### src/rtl/gfx256_wbm_read.sv
// Single-beat classic Wishbone read master shared by the z, blend and tex clients.
// Fixed priority z > blend > tex; one bus read per grant, one-cycle client ack.
module gfx256_wbm_read #(
  parameter int unsigned TIMEOUT = 255
) (
  input  logic         clk_i,
  input  logic         rst_i,
  input  logic         z_request_i,
  input  logic [31:0]  z_addr_i,
  input  logic [31:0]  z_sel_i,
  output logic [255:0] z_data_o,
  output logic         z_ack_o,
  input  logic         blend_request_i,
  input  logic [31:0]  blend_addr_i,
  input  logic [31:0]  blend_sel_i,
  output logic [255:0] blend_data_o,
  output logic         blend_ack_o,
  input  logic         tex_request_i,
  input  logic [31:0]  tex_addr_i,
  input  logic [31:0]  tex_sel_i,
  output logic [255:0] tex_data_o,
  output logic         tex_ack_o,
  output logic         wbm_busy_o,
  output logic         err_o,
  output logic         cyc_o,
  output logic         stb_o,
  output logic         we_o,
  output logic [2:0]   cti_o,
  output logic [1:0]   bte_o,
  output logic [31:0]  adr_o,
  output logic [31:0]  sel_o,
  input  logic [255:0] dat_i,
  input  logic         ack_i,
  input  logic         err_i
);
  localparam logic [1:0] S_IDLE = 2'd0;
  localparam logic [1:0] S_BUS  = 2'd1;
  localparam logic [1:0] S_DONE = 2'd2;

  logic [1:0]          state_q, state_d;
  logic [2:0]          win_q, win_d;     // one-hot {tex, blend, z}
  logic [31:0]         adr_q, adr_d;
  logic [31:0]         sel_q, sel_d;
  logic                cyc_q, cyc_d;
  logic [7:0]          cnt_q, cnt_d;
  logic                err_q, err_d;
  logic                busy_q, busy_d;
  logic [2:0]          ack_q, ack_d;
  logic [2:0][255:0]   data_q, data_d;

  always_comb begin
    state_d = state_q;
    win_d   = win_q;
    adr_d   = adr_q;
    sel_d   = sel_q;
    cyc_d   = cyc_q;
    cnt_d   = cnt_q;
    busy_d  = busy_q;
    data_d  = data_q;
    ack_d   = 3'b000;
    err_d   = 1'b0;
    case (state_q)
      S_IDLE: begin
        if (z_request_i || blend_request_i || tex_request_i) begin
          if (z_request_i) begin
            win_d = 3'b001;
            adr_d = z_addr_i & ~32'h1F;
            sel_d = z_sel_i;
          end else if (blend_request_i) begin
            win_d = 3'b010;
            adr_d = blend_addr_i & ~32'h1F;
            sel_d = blend_sel_i;
          end else begin
            win_d = 3'b100;
            adr_d = tex_addr_i & ~32'h1F;
            sel_d = tex_sel_i;
          end
          state_d = S_BUS;
          cyc_d   = 1'b1;
          busy_d  = 1'b1;
          cnt_d   = 8'd0;
        end
      end
      S_BUS: begin
        cnt_d = cnt_q + 8'd1;
        // ack_i takes precedence over err_i and timeout
        if (ack_i || err_i || (cnt_d == 8'(TIMEOUT))) begin
          for (int i = 0; i < 3; i++)
            if (win_q[i]) data_d[i] = ack_i ? dat_i : '0;
          err_d   = !ack_i;
          ack_d   = win_q;
          cyc_d   = 1'b0;
          state_d = S_DONE;
        end
      end
      S_DONE: begin
        busy_d  = 1'b0;
        state_d = S_IDLE;
      end
      default: begin
        cyc_d   = 1'b0;
        busy_d  = 1'b0;
        state_d = S_IDLE;
      end
    endcase
  end

  always_ff @(posedge clk_i or posedge rst_i) begin
    if (rst_i) begin
      state_q <= S_IDLE;
      win_q   <= '0;
      adr_q   <= '0;
      sel_q   <= '0;
      cyc_q   <= 1'b0;
      cnt_q   <= '0;
      err_q   <= 1'b0;
      busy_q  <= 1'b0;
      ack_q   <= '0;
      data_q  <= '0;
    end else begin
      state_q <= state_d;
      win_q   <= win_d;
      adr_q   <= adr_d;
      sel_q   <= sel_d;
      cyc_q   <= cyc_d;
      cnt_q   <= cnt_d;
      err_q   <= err_d;
      busy_q  <= busy_d;
      ack_q   <= ack_d;
      data_q  <= data_d;
    end
  end

  assign cyc_o        = cyc_q;
  assign stb_o        = cyc_q;
  assign we_o         = 1'b0;
  assign cti_o        = 3'b000;
  assign bte_o        = 2'b00;
  assign adr_o        = adr_q;
  assign sel_o        = sel_q;
  assign wbm_busy_o   = busy_q;
  assign err_o        = err_q;
  assign z_ack_o      = ack_q[0];
  assign blend_ack_o  = ack_q[1];
  assign tex_ack_o    = ack_q[2];
  assign z_data_o     = data_q[0];
  assign blend_data_o = data_q[1];
  assign tex_data_o   = data_q[2];
endmodule

### config.mk
export PLATFORM = asap7
export DESIGN_NAME = gfx256_wbm_read
export DESIGN_NICKNAME = d
export VERILOG_FILES = /design/src/rtl/gfx256_wbm_read.sv
export SDC_FILE = /design/constraint.sdc
export NUM_CORES = 1
export LEC_CHECK = 0
export BUFFER_PORTS_ARGS = -buffer_cell BUFx2_ASAP7_75t_R
export CAP_MARGIN = 20
export CELL_PAD_IN_SITES_DETAIL_PLACEMENT = 1
export CELL_PAD_IN_SITES_GLOBAL_PLACEMENT = 1
export CORE_AREA = 1 1 42.8 43
export CORNER = BC
export CTS_CLUSTER_DIAMETER = 30
export CTS_CLUSTER_SIZE = 10
export DETAILED_ROUTE_END_ITERATION = 8
export DIE_AREA = 0 0 43.8 44
export GPL_ROUTABILITY_DRIVEN = 0
export PLACE_DENSITY = 0.62
export SLEW_MARGIN = 20
export SYNTH_ARGS = -nofsm -noshare
export SYNTH_HDL_FRONTEND = slang
export SYNTH_SLANG_ARGS = --single-unit
export TNS_END_PERCENT = 10
### constraint.sdc
# times in ps, capacitances in fF
create_clock -name clk_i -period 2300 [get_ports clk_i]
set_input_delay 460 -clock clk_i [delete_from_list [all_inputs] [get_ports clk_i]]
set_output_delay 460 -clock clk_i [all_outputs]
set_load 1 [all_outputs]
After elaboration in Yosys (flattened, before gate mapping)
Index checks and enable logic that the tools add are counted.
{ "totals": {"latch_bits": 0, "ff_bits": 851, "input_bits": 455, "mem_count": 0, "romBits": 0, "ramBits": 0} }
{ "classes": {"order_cmp": 0, "n_bitwise": 2, "n_shift": 0, "n_eq_ne": 5, "n_mul": 0, "muxes": 20, "addsub": 1, "reduce_logical": 15, "div": 0} }
{ "op_table": {"columns": ["operator", "n"], "rows": [
  ["$mux W256", 1],
  ["$mux W32", 4],
  ["$pmux W8 S2", 1],
  ["$mux W3", 4],
  ["$reduce_and A3 Y1", 4],
  ["$add A8 B1 Y8 const B", 1],
  ["$eq A8 B8 Y1 const B", 1],
  ["$mux W8", 1],
  ["$reduce_and A2 Y1", 4],
  ["$logic_or A1 B1 Y1", 4],
  ["$mux W1", 4],
  ["$mux W2", 2],
  ["$ne A2 B2 Y1 const B", 2],
  ["$pmux W2 S2", 1],
  ["$pmux W1 S3", 1],
  ["$eq A2 B1 Y1 const B", 1],
  ["$eq A2 B2 Y1 const B", 1],
  ["$logic_not A2 Y1", 1],
  ["$not A1 Y1", 2],
  ["$pmux W1 S2", 1],
  ["$reduce_bool A2 Y1", 1],
  ["$logic_not A1 Y1", 1]
]} }

Longest topological paths before layout
Gate-level depths: netlist of the first run.
{ "logic_depth": {"word_depth": 5, "depth_mapped": 7} }

Least setup slack after synthesis of the first run
No wires, ideal clock.
{ "synth_timing": {"path_type": "input-to-reg", "start": "in blend_request_i", "end": "reg adr_q[7], in the netlist adr_o[7]", "n_path_buf": 3, "path_slack_ps": 1695.5, "t_arrival_ps": 589.7, "cell_stages": 7, "path_cell_list": "BUFx2 > OR3x1 > NAND2x1 > BUFx2 > BUFx2 > AND2x2 > AO21x1"} }
{ "synth_between": {"elab_chain_len": 3, "word_cells_on_any_way": 5, "cone_classes": "mux (2); reduce/logical (3)"} }
{ "synth_rtl": {"columns": ["item", "line", "source"], "rows": [
  ["from (decl)", "13", "input logic blend_request_i,"],
  ["$logic_or A1 B1 Y1 (2 in a row)", "64", "if (z_request_i || blend_request_i || tex_request_i) begin"],
  ["$reduce_and A2 Y1 (no line)", null, null],
  ["to (signal assigned)", "123", "adr_q <= adr_d;"],
  ["to (decl)", "42", "logic [31:0] adr_q, adr_d;"]
]} }
Parallel ways exist; a longest one is shown, timed or not.
A chain may end at the register's enable or synchronous reset.

Worst setup path in the final report of the first run
{ "layout_timing": {"start": "in ack_i", "end": "reg data_q, in the netlist blend_data_o[42]"} }
{ "layout_between": {"elab_chain_len": 3, "word_cells_on_any_way": 4, "cone_classes": "mux (1); reduce/logical (3)"} }
{ "layout_rtl": {"columns": ["item", "line", "source"], "rows": [
  ["from (decl)", "33", "input logic ack_i,"],
  ["$logic_or A1 B1 Y1 (2 in a row)", "87", "if (ack_i || err_i || (cnt_d == 8'(TIMEOUT))) begin"],
  ["$reduce_and A3 Y1 (no line)", null, null],
  ["to (signal assigned)", "130", "data_q <= data_d;"],
  ["to (decl)", "49", "logic [2:0][255:0] data_q, data_d;"]
]} }
Parallel ways exist; a longest one is shown, timed or not.

==> impl_metrics.toml, run 1 <==
[worst_setup_path]
crit_path_start = "ack_i"
crit_path_max_fanout = 101
crit_path_end_kind = "flop"
worst_path_most_repeated_cell = "BUFx3"
path_depth = 6
crit_arrival_ps = 895
r2r_cells = 6
crit_chain = "BUFx8, NOR2x1, AO211x2, BUFx3, BUFx3, AO32x1"
cp_top_family = "buffers and inverters"
crit_end = "blend_data_o[42]"
reg2reg_from = "state_q[0]"
cp_slowest_cell = "AO211x2"
max_stage_delay_ps = 56
worstSetupPathType = "primary input to flop"
start_kind = "primary input"
r2r_slack_ps = 1815
worst_ep_required_time_ps = 2374
reg2reg_to = "blend_data_o[42]"
path_buf_inv = 3

[drt]
post-route-drc-count = 0
antenna_left = 0
drt-wirelength-per-cell_um = 3.57
dr.pass1.iters = 4
avgViaCountPerCell = 7.80
totalWireLength_mm = 19.6
drtIter0Drc = 1291
dr_total_vias = 42800

[sta]
clock_skew_ps = 12.4
worst_pin_slew_ps = 299
relSlewSlack = 0.0644
finalSetupTns_ps = 0
min_period_over_period = 0.357
period_minus_slack_ps = 821
max_freq_ghz = 1.22
maxSlewViolCount = 0
rsz0062_at_grt = "no"
setup_viol = 0
hold_viol = 0

[synthesis]
netlist-cell-type-count = 26
synth_top_area_frac = 0.629
syn-instance-count = 3126
ys.warnings.count = 1
synth_area_leader_cell = "DFFASRHQNx1"
syn-cell-area_um2 = 510
yosysSeqAreaShare = 0.629
ys_ff_latch = 846
yosys-top-cells-area = "DFFASRHQNx1 (63%), AO32x1 (18%), INVx1 (7.6%)"
synth.avg_cell_area_um2 = 0.163

[grt]
grt_max_degree = 160
grt-ovfl-total = 0
grt_usage = 0.117
grt_pass1_wl_mm = 26.8
first_global_vias = 37200

[clocking]
postCtsSetupBuffers = 0
insertion_delay_ps = 87
clk_pin_slew_worst_paths_ps = 9
root_buffer = "BUFx8"
h-tree-depth = 3
cts_hold_buf = 0
cts_resized = 0
cts_tree = "built"
ctsLongestPathBuffers = 3
cts_sinks = 846
cts-buffers-inserted = 94

[pwr]
ir_drop_v = 0.00107
totalPowerFinal_w = 0.00273
swShare = 0.334
comb_power_share = 0.405
switchingPower_w = 0.000911
clkPwrFrac = 0.222
power_density_nw_per_um2 = 4110
p_leak_nw = 265
seqPwrFrac = 0.373
p_int_w = 0.00182

[worst_hold_path]
min_from = "sel_o[10]"
hp-class = "flop to flop"

[cells_and_area]
nets = 5549
diodes = 0
final_cell_mix = "BUFx2 (1272), INVx1 (888), DFFASRHQNx1 (846), TIEHIx1 (846), AO32x1 (770)"
fin_area_um2 = 663
area_growth_syn_to_layout_pct = 30.2
drive_above_1_share = 0.307
layout_commonest_cell = "BUFx2"

[place]
dp_hpwl_mm = 14.1
port_buffers = 1273
placed_area_um2 = 629

[floorplan]
core_area_um2 = 1750
dieArea_um2 = 1930
rows = 155
initial_utilization = 0.292
io_pins = 1300
dieWidth_um = 43.8
die_h_um = 44

[run_status]
outcome = "finished, final reports clean"

[job]
cap_violations = 0
[power groups by stage]
stage	logic (W)	registers (W)	clock network, W
CTS	0.00111	0.00102	0.000611
finish	0.00110	0.00102	0.000605
floorplan	0.000657	0.00105	0
global placement	0.00110	0.00102	0
detailed placement	0.00110	0.00103	0
global route	0.00117	0.00103	0.000631
[worst register-to-register path: stages (launching register included)]
cell	delay, ps
DFFASRHQNx1	64
INVx1	25
NAND2x1	40
AO211x2	72
BUFx3	45
BUFx3	112
AO32x1	107
[through the flow]
stage,cells,utilization,hold slack [ps],setup slack (ps)
final,5487,0.380,39.7,1479
after global routing,5487,0.380,40.6,1488
after CTS,5476,0.378,39.9,1563
after detailed placement,5375,0.360,39.4,1475
after global placement,5375,0.360,39.3,1467
after floorplan,3981,-,38.0,204
[state kept, by name (all words and copies together), names as in the netlist, 2 cells and up]
register and flops:
tex_data_o 256, blend_data_o 256, sel_o 32, z_data_o 256, ack_q 3, cnt_q 8, adr_o 27, state_q 2
win_q 3
[cells by family (layout without fill, tap and decap cells)]
| group | Yosys count | after routing | synth area share |
|---|---|---|---|
| DFF | 846 | 846 | 0.629 |
| other | 2 | 857 | 0.000172 |
| xor gates and xnor gates | 2 | 2 | 0.000629 |
| buffers and inverters | 1193 | 2311 | 0.130 |
| AOI/OAI and AO/OA | 947 | 947 | 0.217 |
| and+or+nand+nor | 136 | 136 | 0.0237 |
[how the worst min path moves through the flow]
stage          slack, ps        end  cells past startpoint
6_report              40  sel_o[10]                      1
5_1_grt               41   sel_o[0]                      1
4_1_cts               40  sel_o[10]                      1
3_5_place_dp          39   sel_o[7]                      1
3_3_place_gp          39  sel_o[27]                      1
2_1_floorplan         38  adr_o[11]                      1
[cell usage after synthesis]
library cell and count:
DFFASRHQNx1 846, AND2x2 26, NOR2x1 7, OR4x1 3
AO211x2 2, OR5x2 1, OAI22x1 2, AO221x1 1
BUFx6f 69, OA211x2 43, BUFx2 232, OR3x1 3
INVx1 889, AND3x1 5, XOR2x2 2, TIEHIx1 1
AO21x2 1, AO222x2 17, AOI21x1 42, OR5x1 3
AO21x1 25, BUFx3 3, AO32x1 770, OA21x2 44
TIELOx1 1, NAND2x1 88
[layer usage]
layer / global-route usage / vias to the layer above / wire (um)
M1: - / 13900 / -
M4: 0.0742 / 943 / 3170
M7: 0.000826 / - / 20
M2: 0.238 / 24300 / 6200
M6: 0.0000320 / 4 / 6
M3: 0.219 / 3646 / 8760
M5: 0.0492 / 14 / 1410
[area by class of cell]
type | count | area [um2]
repair buffers | 1321 | 101
well taps | 388 | 11.3
fillers | 10200 | 1080
clock inverters | 5 | 1.94
flip-flops and latches | 846 | 321
tie cells | 857 | 37.5
inverters | 889 | 38.9
clock buffers | 96 | 29.5
multi-input cells | 1085 | 123
Note: power is estimated with default switching activity, not from simulation.
==> run 2, diff against run 1 <==
- PLACE_DENSITY: 0.62 -> 0.64
- clock period: 2300 -> 700 ps (I/O delays scaled with it)
==> impl_metrics.toml, run 2 (synthesis results as in run 1) <==
[drt]
avgViaCountPerCell = 7.81
drt-wirelength-per-cell_um = 3.58
dr.pass1.iters = 6
totalWireLength_mm = 19.6
drtIter0Drc = 1212
antenna_left = 0
dr_total_vias = 42900
post-route-drc-count = 0

[worst_setup_path]
worstSetupPathType = "primary input to flop"
crit_path_start = "ack_i"
reg2reg_from = "state_q[0]"
crit_arrival_ps = 450
reg2reg_to = "tex_data_o[9]"
r2r_cells = 6
crit_path_max_fanout = 71
worst_ep_required_time_ps = 766
r2r_slack_ps = 316
crit_path_end_kind = "flop"
start_kind = "primary input"

[cells_and_area]
fillers = 10200
drive_above_1_share = 0.308
stdcell_count = 5495
final_cell_mix = "BUFx2 (1272), INVx1 (888), DFFASRHQNx1 (846), TIEHIx1 (846), AO32x1 (770)"
nets = 5556
diodes = 0
area_growth_syn_to_layout_pct = 30.2
utilization = 0.380
layout_commonest_cell = "BUFx2"
fin_area_um2 = 664

[grt]
grt_pass1_wl_mm = 27.0
grt-ovfl-total = 0
grt_max_degree = 136
first_global_vias = 37100
grt_usage = 0.117

[pwr]
swShare = 0.334
p_leak_nw = 265
ir_drop_v = 0.00342
switchingPower_w = 0.00299
p_int_w = 0.00596
seqPwrFrac = 0.373
comb_power_share = 0.404
clkPwrFrac = 0.223
power_density_nw_per_um2 = 13500

[sta]
maxSlewViolCount = 0
period_minus_slack_ps = 384
clock_skew_ps = 13.7
setup_viol = 0
min_period_over_period = 0.549
hold_viol = 0
relSlewSlack = 0.177
worst_pin_slew_ps = 263
max_freq_ghz = 2.60
timing.final.ws_setup_ps = 316
finalSetupTns_ps = 0
rsz0062_at_grt = "no"

[place]
dp_hpwl_mm = 14.3
dp.cells = 5385
port_buffers = 1273
place_ws_ps = 271
placed_area_um2 = 630

[run_status]
outcome = "finished, final reports clean"

[floorplan]
die_h_um = 44
core_area_um2 = 1750
dieArea_um2 = 1930
rows = 155
dieWidth_um = 43.8
io_pins = 1300
initial_utilization = 0.292

[clocking]
cts-buffers-inserted = 94
cts_sinks = 846
h-tree-depth = 3
clk_pin_slew_worst_paths_ps = 9
cts_resized = 0
cts_hold_buf = 0
insertion_delay_ps = 90
postCtsSetupBuffers = 0
cts_tree = "built"
root_buffer = "BUFx8"
ctsLongestPathBuffers = 3

[worst_hold_path]
min_from = "sel_o[24]"
min_to = "sel_o[24]"
min_delay_path_depth = 1
hp-class = "flop to flop"

[job]
cap_violations = 0
## run 2: cell types whose count changed in the layout (fill, tap and decap cells not counted), moves of 2 or more
cell        delta
CKINVDCx12     -2
BUFx3          +2
BUFx16f        -3
INVx8          +2
BUFx6f         +8
CKINVDCx16     +2
## run 2: critical path, stage by stage
cell and delay [ps]:
BUFx8 21, NOR2x1 33, AO211x2 63, BUFx6f 41, AO32x1 37
## run 2: layout make-up
class                      instances  area, um2  area share
clock inverter                     6       1.79     0.00270
inverter                         889       39.0      0.0588
tie                              857       37.5      0.0565
sequential                       846        321       0.483
tap                              388       11.3      0.0170
clock buffer                      96       29.5      0.0444
timing repair buffer            1328        101       0.152
multi-input combinational       1085        123       0.185
## run 2: metrics by stage
stage	hold WS, ps	total power (W)
6_report	39.7	0.00895
5_1_grt	40.9	0.00928
2_1_floorplan	38.0	0.00553
3_3_place_gp	39.3	0.00697
4_1_cts	39.9	0.00900
3_5_place_dp	39.4	0.00700
## run 2: how the worst max path moves through the flow
stage               cells after the start          endpoint
floorplan                               1          ack_q[0]
global placement                        5  blend_data_o[46]
detailed placement                      5    tex_data_o[48]
CTS                                     5    tex_data_o[33]
global route                            5      z_data_o[78]
finish                                  5      z_data_o[67]
## run 2: power by group through the flow
stage | combinational, W | sequential (W) | clock [W]
final | 0.00361 | 0.00334 | 0.00199
after CTS | 0.00364 | 0.00334 | 0.00201
after global routing | 0.00382 | 0.00338 | 0.00208
after detailed placement | 0.00363 | 0.00337 | 0
after global placement | 0.00360 | 0.00337 | 0
after floorplan | 0.00216 | 0.00337 | 0
## run 2: per-layer routing
layer	global-route usage	up-vias	wire length, um
M6	0	0	5
M4	0.0661	934	3030
M1	-	13900	-
M2	0.247	24400	6350
M5	0.0544	4	1520
M7	0	-	0
M3	0.218	3627	8740
==> run 3, diff against run 2 <==
- clock period: 700 -> 315 ps (I/O delays scaled with it)
==> impl_metrics.toml, run 3 (synthesis results as in run 1) <==
[pwr]
comb_power_share = 0.414
seqPwrFrac = 0.368
clkPwrFrac = 0.218
p_int_w = 0.0134
p_leak_nw = 298
totalPowerFinal_w = 0.0202
switchingPower_w = 0.00678
ir_drop_v = 0.00826
power_density_nw_per_um2 = 28200
swShare = 0.336

[worst_hold_path]
hp-class = "primary input to flop"
min_from = "dat_i[225]"

[drt]
dr.pass1.iters = 6
post-route-drc-count = 0
avgViaCountPerCell = 7.50
drtIter0Drc = 1482
dr_total_vias = 46400
antenna_left = 0
drt-wirelength-per-cell_um = 3.35
totalWireLength_mm = 20.7

[grt]
grtUsagem4 = 0.0655
grt_usage = 0.124
grt_pass1_wl_mm = 28.7
first_global_vias = 41200
grt_max_degree = 187
m3_usage = 0.242
top_usage_layer = "M2"
grt-ovfl-total = 0
m2_usage = 0.260

[worst_setup_path]
worstSetupPathType = "flop to flop"
start_kind = "flop"
crit_arrival_ps = 367
reg2reg_from = "cnt_q[3]"
crit_path_end_kind = "flop"
worst_ep_required_time_ps = 392
crit_path_max_fanout = 50
crit_path_start = "cnt_q[3]"

[cells_and_area]
layout_commonest_cell = "BUFx2"
diodes = 0
drive_above_1_share = 0.390
final_cell_mix = "BUFx2 (1906), INVx1 (888), DFFASRHQNx1 (846), TIEHIx1 (846), AO32x1 (770)"
utilization = 0.409
nets = 6245
area_growth_syn_to_layout_pct = 40.3

[sta]
clock_skew_ps = 11.8
rsz0062_at_grt = "no"
period_minus_slack_ps = 290
finalSetupTns_ps = 0
setup_viol = 0
hold_viol = 0
relSlewSlack = 0.0961
hold_ws_ps = 8.87
worst_pin_slew_ps = 289
min_period_over_period = 0.921
max_freq_ghz = 3.45
maxSlewViolCount = 0

[place]
port_buffers = 1273
dp_hpwl_mm = 14.8

[clocking]
clk_pin_slew_worst_paths_ps = 10
ctsLongestPathBuffers = 3
root_buffer = "BUFx8"
insertion_delay_ps = 88
h-tree-depth = 3
cts_tree = "built"
cts-buffers-inserted = 94
cts_resized = 0
cts_sinks = 846

[run_status]
outcome = "finished, final reports clean"

[job]
cap_violations = 0

[floorplan]
dieWidth_um = 43.8
dieArea_um2 = 1930
die_h_um = 44
initial_utilization = 0.292
io_pins = 1300
rows = 155
core_area_um2 = 1750
## run 3: power by group through the flow
stage | Sequential (W) | Combinational [W] | Clock [W]
after floorplan | 0.00745 | 0.00480 | 0
final | 0.00742 | 0.00835 | 0.00440
after detailed placement | 0.00749 | 0.00817 | 0
after global placement | 0.00747 | 0.00811 | 0
after CTS | 0.00743 | 0.00840 | 0.00444
after global routing | 0.00750 | 0.00879 | 0.00459
## run 3: stage by stage
stage                     area [um2]  std cells  setup WS, ps
final                            715       6184          24.9
after global routing             715       6184          14.8
after CTS                        713       6176          32.7
after detailed placement         636       5440          34.6
after global placement           636       5440          37.7
after floorplan                  547       3981          1.16
## run 3: area by class of cell
type | instances | area [um2]
fill | 10700 | 1030
sequential | 846 | 321
timing repair buffer | 2017 | 152
multi-input combinational | 1085 | 123
inverter | 889 | 39.4
tie | 857 | 37.5
clock buffer | 95 | 29.2
tap | 388 | 11.3
clock inverter | 7 | 1.88
## run 3: path summary, 6_finish.rpt
kind                            cells after the start  slack (ps)              end
worst max-delay path                                6          25  tex_data_o[123]
worst min-delay path                                3           9    z_data_o[225]
worst max register to register                      6          25  tex_data_o[123]
worst min register to register                      1          40        sel_o[29]
max in group asynchronous                           6         100  tex_data_o[192]
min in group asynchronous                           4          13     z_data_o[64]
## run 3: repair_timing
| item | 4_1_cts | 5_1_grt |
|---|---|---|
| hold endpoints to repair | 848 | 0 |
| endpoints found under the setup margin | 0 | 1 |
| hold buffers | 634 | 0 |
| setup buffers | 0 | 3 |
## run 3: layer usage
metal	vias to the layer above	wire length, um
M7	-	0
M6	0	9
M5	14	1270
M4	941	3320
M3	4226	9630
M2	26000	6470
M1	15300	-
## run 3: critical path, stage by stage (launching register included)
cell         delay, ps
DFFASRHQNx1         54
OR4x1               30
OR5x2               47
AO21x2              35
BUFx6f              24
BUFx6f              22
AO32x1              38
